<file path="config.mk">
export PLATFORM = asap7
export DESIGN_NAME = encoder_pending
export DESIGN_NICKNAME = d
export VERILOG_FILES = /design/src/rtl/encoder_pending.sv
export SDC_FILE = /design/constraint.sdc
export NUM_CORES = 1
export LEC_CHECK = 0
export BUFFER_PORTS_ARGS = -buffer_cell BUFx2_ASAP7_75t_R
export CAP_MARGIN = 20
export CORE_UTILIZATION = 40
export CORNER = BC
export CTS_CLUSTER_DIAMETER = 25
export DETAILED_ROUTE_END_ITERATION = 8
export GPL_TIMING_DRIVEN = 0
export SYNTH_ARGS = -nofsm -noshare
export SYNTH_HDL_FRONTEND = slang
export SYNTH_SLANG_ARGS = --single-unit
</file>
<file path="constraint.sdc">
# times in ps, capacitances in fF
create_clock -name clk -period 140 [get_ports clk]
set_input_delay 7 -clock clk [delete_from_list [all_inputs] [get_ports clk]]
set_output_delay 7 -clock clk [all_outputs]
set_load 0.5 [all_outputs]
</file>
<file path="src/rtl/encoder_pending.sv">
// ---------------------------------------------------------------------------
// encoder_pending
//
// Sequential N-to-log2(N) encoder. Request bits arriving on Din (gated by En)
// are merged into a pending register and then emitted one at a time as a
// binary index, lowest index first, over a valid/ready handshake. A request
// re-asserted while its bit is still pending is merged and lost; that loss
// is recorded in a sticky overflow flag.
//
// Ports:
//   clk     in   1  rising-edge clock
//   rst_n   in   1  asynchronous active-low reset
//   En      in   1  request enable; Din is ignored while low
//   Din     in   N  request bits, sampled every clock while En=1
//   Do      out  W  binary index of the served request (valid with Dv)
//   Dv      out  1  Do valid
//   Dr      in   1  consumer ready; transfer on an edge with Dv=1 and Dr=1
//   Ovf     out  1  sticky overflow flag
//   OvfClr  in   1  synchronous clear of Ovf (a same-edge overflow wins)
// ---------------------------------------------------------------------------
module encoder_pending #(
    parameter int N = 4,
    parameter int W = 2
) (
    input  logic         clk,
    input  logic         rst_n,
    input  logic         En,
    input  logic [N-1:0] Din,
    output logic [W-1:0] Do,
    output logic         Dv,
    input  logic         Dr,
    output logic         Ovf,
    input  logic         OvfClr
);

    logic [N-1:0] pend_q;
    logic [W-1:0] idx_q;
    logic         vld_q;
    logic         ovf_q;

    logic [N-1:0] req;
    logic [N-1:0] cand;
    logic [N-1:0] cand_cleared;
    logic [W-1:0] lsb_idx;
    logic         lsb_found;
    logic         slot_free;
    logic         ovf_set;

    // NOTE: every signal written in this block gets a default before any
    // conditional logic, so no path leaves a value unassigned and no latch
    // is inferred.
    always_comb begin
        req          = Din & {N{En}};
        cand         = pend_q | req;
        slot_free    = !vld_q || Dr;
        lsb_idx      = '0;
        lsb_found    = 1'b0;
        for (int i = 0; i < N; i++) begin
            if (!lsb_found && cand[i]) begin
                lsb_idx   = W'(i);
                lsb_found = 1'b1;
            end
        end
        cand_cleared = cand & ~(N'(1) << lsb_idx);
        // Only the pending register counts as a duplicate; re-requesting the
        // bit currently held in Do simply queues it again.
        ovf_set      = |(req & pend_q);
    end

    // NOTE: sequential state uses non-blocking assignments so every register
    // samples the pre-edge values regardless of statement order.
    always_ff @(posedge clk or negedge rst_n) begin
        if (!rst_n) begin
            pend_q <= '0;
            idx_q  <= '0;
            vld_q  <= 1'b0;
            ovf_q  <= 1'b0;
        end else begin
            if (slot_free) begin
                if (lsb_found) begin
                    idx_q  <= lsb_idx;
                    vld_q  <= 1'b1;
                    pend_q <= cand_cleared;
                end else begin
                    // Do keeps its last value; it is only meaningful with Dv.
                    vld_q  <= 1'b0;
                    pend_q <= '0;
                end
            end else begin
                // Stalled: the held transfer is never preempted, but new
                // requests keep accumulating.
                pend_q <= cand;
            end
            ovf_q <= ovf_set || (ovf_q && !OvfClr);
        end
    end

    assign Do  = idx_q;
    assign Dv  = vld_q;
    assign Ovf = ovf_q;

endmodule

</file>
==> results.md, run 1 <==
* Post-layout util at roughly three fifths
* Min Tclk post-route at 138 ps
* Final Skew at approximately 1.1 ps
* Setup bufs post-CTS at 0
* Die area at ~37 sq um
* Num CTS Buffers at 3
* Core Footprint at about 15 sq um
* Filler cells at approximately 90
* Synth Instances at 50
* Global-route wire length before repair at between 200 and 250 um
* DRT Pass-1 Iters at 2
* Top cells by area, synth: DFFASRHQNx1 45%, INVx1 7.1%, OA21x2 4.5%
* Slew headroom at 89.1%
* WHS at 5.36 ps
* Reg2reg setup slack at approximately 1.5 ps
* Area share of fa/ha/maj cells after synthesis at 0%
* Nets at 88
* H-tree levels at 1
* Overall Power at between 200 and 250 uW
* Max Buffers Root-to-Sink at 2
* Max Fanout on Critical Path at 6
* Area Growth Syn to Fin at 38.3%
* Worst R2R Path Depth at 4
* WL final at 117 um
* Die Height at between 6 and 7 um
* Wire length per cell at 1.11 um
* Worst-Margin Slew at about 35 ps
* M4 WL post-DR at about 13 um
* CTS resizes at 0
* CP Launch Type: register
* Drt via density at roughly 5.0
* Biggest area consumer among synthesized cells: DFFASRHQNx1
* Hold crit path type: in -> reg
* Clk Latency, worst-skew pair at about 28 ps
* Slew Viols, Final at 0
* Power Density at between 20000 and 30000 mW/mm^2
* Yosys reg bits at 8
* Syn Area/Cell at between 0.1 and 0.15 sq um
* Antenna-violating nets left at 0
* Site Rows at 14
* Worst hold start: Din[2]
* CTS tree: built
* DRT iter0 DRCs at 6
* Largest net degree at the start of global routing at 9
* CP arrival at around 150 ps
* Fmax at around 7.2 GHz
* Hold Path Stages at 3
* Synthesized area at 6.74 sq um
* Buffers added on ports at 11
* Placer congestion estimate at around 0.5
* WP data required at around 150 ps
* Congestion Overflow GR at 0
* Clock sinks at 8
* Die W at just over 6 um
* Wire length on M3 at roughly 53 um
* Compound-Gate Fraction of Synth Area at between 20% and 30%
* # IOs at 13
* Share of cells above drive strength 1 at between 40% and 50%
* Xor/xnor share of the synthesized area at 0%
* Status: completed
* LEAKAGE at 0.00421 uW
* Min-Delay Endpoint: Do[0]
* Largest family of logic cells by synthesized area: compound AO/OA/AOI/OAI gates
* Hpwl dp at 91 um
* Total number of vias at approximately 530
* Peak supply drop at 4.51 mV
* Post-synthesis simple-gate area fraction at about 17%
* Unrepaired setup endpoints after global routing: yes
* Clk root buf: BUFx2
* Sequential element share of the synthesized area at a little under half
* Max_cap viols at 0
* Vias in the first global route at 542
* Clk pin slew, worst setup/hold paths at 11 ps
* Period Utilization, post-route at around 100%
* # DRC at 0
* N_diodes at 0
* Reg-to-reg endpoint: Do[0]
* Wl on M2 at 40 um
* Overall global routing resource usage at under 10%
* Fin. Hold Viols at 0
* Share of Yosys cell area claimed by the top area cell type at between 40 and 50%
* Initial Utilization at 44.0%
* Synthesis Warnings at 1
* Post-synth cell types at 22
* Reg-to-reg startpoint: Dv
* CP Capture Type: register
* Setup violators final at 0
* Critical Setup Path Class: reg -> reg
-- cells by family after synthesis --
kind of cell,Yosys count
and+or+nand+nor,12
buffers and inverters,13
other,1
DFF,8
AOI/OAI and AO/OA,16
-- worst max path at each step --
stage,start,to,slack [ps],cells past startpoint
after floorplan,Dv,pend_q[3],9,4
after global placement,Dv,Do[0],4,4
after detailed placement,Dv,Do[0],4,4
after CTS,Dv,Do[0],0.7,4
after global routing,Dv,Do[0],-4,4
final,Dv,Do[0],2,4
-- cell usage after synthesis (all sizes together) --
| cell type | number |
|---|---|
| OA211 | 2 |
| NOR2 | 4 |
| OA21 | 3 |
| BUF | 1 |
| AO22 | 1 |
| AO222 | 1 |
| TIEHI | 1 |
| AO21 | 4 |
| AND4 | 1 |
| AND2 | 3 |
| INV | 12 |
| OR3 | 1 |
| OAI21 | 2 |
| AO221 | 1 |
| OR2 | 1 |
| NAND2 | 1 |
| AND3 | 1 |
| DFFASRHQN | 8 |
| AOI21 | 2 |
-- layout make-up --
| type | count | area [sq um] | area share (%) |
|---|---|---|---|
| repair buffers | 17 | 1.24 | 13.3 |
| tie cells | 8 | 0.350 | 3.76 |
| plain buffers | 1 | 0.146 | 1.56 |
| well taps | 28 | 0.816 | 8.76 |
| flip-flops and latches | 8 | 3.03 | 32.6 |
| inverters | 12 | 0.539 | 5.79 |
| multi-input cells | 28 | 2.97 | 31.9 |
| clock buffers | 3 | 0.219 | 2.35 |
-- sequential cells by signal, indices dropped and copies added (netlist names) --
register and count:
Do 2, Ovf 1, pend_q 4, Dv 1
-- repair_timing --
item,4_1_cts,5_1_grt
hold buffers,6,0
setup endpoints to repair,0,2
endpoints found under the hold margin,10,0
-- report_power, final --
part	switching, uW	total (uW)	internal (uW)
registers	8.24	99.1	90.8
logic	38.2	83.6	45.3
clock network	29.2	57.9	28.7
-- per-stage QoR --
step | area (sq um) | setup WS, ps | TNS, ps | cells
after floorplan | 7.04 | 8.75 | 0 | 57
after global placement | 8.66 | 3.72 | 0 | 96
after detailed placement | 8.66 | 3.82 | 0 | 96
after CTS | 9.32 | 0.739 | 0 | 105
after global routing | 9.32 | -3.90 | -4.48 | 105
final | 9.32 | 1.50 | 0 | 105
-- routing by layer --
layer  vias to the layer above  GRT usage [%]  part of all wire (%)
M5                           0           4.13                   6.8
M3                          29           8.36                    45
M2                         274           9.25                    34
M6                           0              0                     0
M1                         210              -                     -
M4                          13           2.60                    11
M7                           -              0                     0
-- worst max-delay path, stage by stage (launching register included) --
cell,delay (ps)
DFFASRHQNx1,47
NOR2x1,23
AND2x2,20
AO221x1,24
AOI21x1,10
-- cell usage in the layout (no fill, tap or decap), types with 2 or more instances in the layout --
cell,count
INVx1,11
OA211x2,2
DFFASRHQNx1,8
AO21x1,2
TIEHIx1,8
AO21x2,2
BUFx2,20
AND2x2,3
AOI21x1,2
NOR2x1,3
OAI21x1,2
OA21x2,3
Power figures use the tool's default switching activity.
==> inputs of run 2 (changes only) <==
SLEW_MARGIN = 5   (was not set)
clock period = 180 ps   (was 140 ps; I/O delays follow)
==> run 2 against run 1 <==
Net effect: non-clock buffer count shrank 1; via count shrank 1.5%; hold slack lost 4.8 ps; total power shrank 22%; critical path type unchanged; clock skew grew 0.072 ps; register-to-register slack gained 40 ps; first-iteration DRC count is the same; sequential share of layout area grew 0.26 points; sequential power shrank 22%; global-route usage shrank 0.082 points.
==> results.md, run 2 (synthesized netlist as in run 1, its figures left out) <==
* Total number of vias at about 520
* CP arrival at 153 ps
* Num CTS Buffers at 3
* Fin. Hold Viols at 0
* Initial Utilization at between 40% and 50%
* Antenna-violating nets left at 0
* Max Buffers Root-to-Sink at 2
* Most frequent cells in the layout: 19 x BUFx2, 11 x INVx1, 8 x DFFASRHQNx1, 8 x TIEHIx1
* Unrepaired setup endpoints after global routing: no
* Critical Setup Path Class: reg -> reg
* Clk Latency, worst-skew pair at 28 ps
* Register share of total power at about two fifths
* Hold crit path type: in -> async
* Die W at approximately 6 um
* # IOs at 13
* WL final at about 120 um
* Clk root buf: BUFx2
* Largest net degree at the start of global routing at 9
* Die Height at 6.10 um
* Slew Viols, Final at 0
* CTS tree: built
* Power Density at 20200 mW/mm^2
* Sw power at approximately 59 uW
* Core Footprint at roughly 15 sq um
* Area Growth Syn to Fin at 37.2%
* Commonest non-fill, non-tap cell in the layout: BUFx2
* Overall global routing resource usage at between 4 and 5%
* N_diodes at 0
* Drt via density at approximately 5.0
* Reg2reg setup slack at just over 40 ps
* Internal at between 100 and 150 uW
* Worst R2R Path Depth at 4
* DRT Pass-1 Iters at 2
* Hpwl dp at about 91 um
* Congestion Overflow GR at 0
* CP Launch Type: register
* Largest Register: pend_q
* Vias in the first global route at 536
* Worst-Margin Slew at between 30 and 40 ps
* Share of cells above drive strength 1 at between 40% and 50%
* Sequential Area at ~3.0 sq um
* Final Skew at 1.21 ps
* Status: completed
* Setup TNS at 0 ps
* DRT iter0 DRCs at 6
* Fmax at a little over 7 GHz
* Min Tclk post-route at about 140 ps
* Reg-to-reg startpoint: Dv
* Clock sinks at 8
* Peak supply drop at 3.51 mV
* Clock power share at approximately a quarter
* # DRC at 0
* Comb pwr share at roughly a third
* Placer congestion estimate at ~0.5
* WHS at about 0.52 ps
* Die area at between 30 and 40 sq um
* CP Capture Type: register
* Switching share of power at 31.6%
* WP data required at between 150 and 200 ps
* Nets at 87
* Max_cap viols at 0
* Filler cells at 91
* Clk pin slew, worst setup/hold paths at between 10 and 15 ps
* Global-route wire length before repair at 203 um
* Buffers added on ports at 11
* Wire length per cell at about 1.1 um
* LEAKAGE at between 0.004 and 0.005 uW
* Reg-to-reg endpoint: Do[0]
* Max FFs per register at 4
* H-tree levels at 1
* Setup violators final at 0
* Period Utilization, post-route at 77.2%
* Max Fanout on Critical Path at 6
* Multi-input logic area at ~3 sq um
* Site Rows at 14
* Slew headroom at between 80% and 90%
-- run 2: metrics by stage --
stage / util (%) / cells / cell area (sq um) / power, uW / setup slack [ps]
5_1_grt: 60.4 / 104 / 9.24 / 194 / 36.4
3_3_place_gp: 56.6 / 96 / 8.66 / 139 / 43.7
4_1_cts: 60.4 / 104 / 9.24 / 187 / 40.7
2_1_floorplan: - / 57 / 7.04 / 123 / 48.8
3_5_place_dp: 56.6 / 96 / 8.66 / 139 / 43.8
6_report: 60.4 / 104 / 9.24 / 186 / 41.0
-- run 2: cell type report --
| cell class | instances | share of cell area [%] |
|---|---|---|
| clock buffer | 3 | 2.37 |
| inverter | 12 | 5.84 |
| multi-input combinational | 28 | 32.2 |
| tap | 28 | 8.83 |
| buffer | 1 | 1.58 |
| tie | 8 | 3.79 |
| sequential | 8 | 32.8 |
| timing repair buffer | 16 | 12.6 |
-- run 2: worst max-delay path, stage by stage (launching register included) --
cell and delay [ps]:
DFFASRHQNx1 47, NOR2x1 23, AND2x2 20, AO221x1 24, AOI21x1 10
-- run 2: power by group through the flow --
stage | clock network, uW | logic (uW) | registers (uW)
floorplan | 0 | 45.8 | 77.5
global placement | 0 | 60.8 | 78.2
detailed placement | 0 | 60.9 | 78.2
CTS | 45.8 | 64.5 | 77.0
global route | 48.4 | 68.0 | 77.7
finish | 45.2 | 64.3 | 77.0
-- run 2: repair_timing --
item | CTS | global route
hold buffers | 5 | 0
setup buffers | 0 | 0
resized for setup | 0 | 0
endpoints found under the hold margin | 10 | 0
-- run 2: worst max path at each step --
stage	startpoint	endpoint	cells after the start
6_report	Dv	Do[0]	4
5_1_grt	Dv	Do[0]	4
4_1_cts	Dv	Do[0]	4
3_5_place_dp	Dv	Do[0]	4
3_3_place_gp	Dv	Do[0]	4
2_1_floorplan	Dv	pend_q[3]	4
-- run 2: per-layer routing --
metal | vias to the layer above | routed length, um | track usage [%]
M1 | 208 | - | -
M2 | 271 | 42 | 8.93
M3 | 26 | 53 | 8.27
M4 | 13 | 12 | 2.60
M5 | 0 | 8 | 4.13
M6 | 0 | 0 | 0
M7 | - | 0 | 0
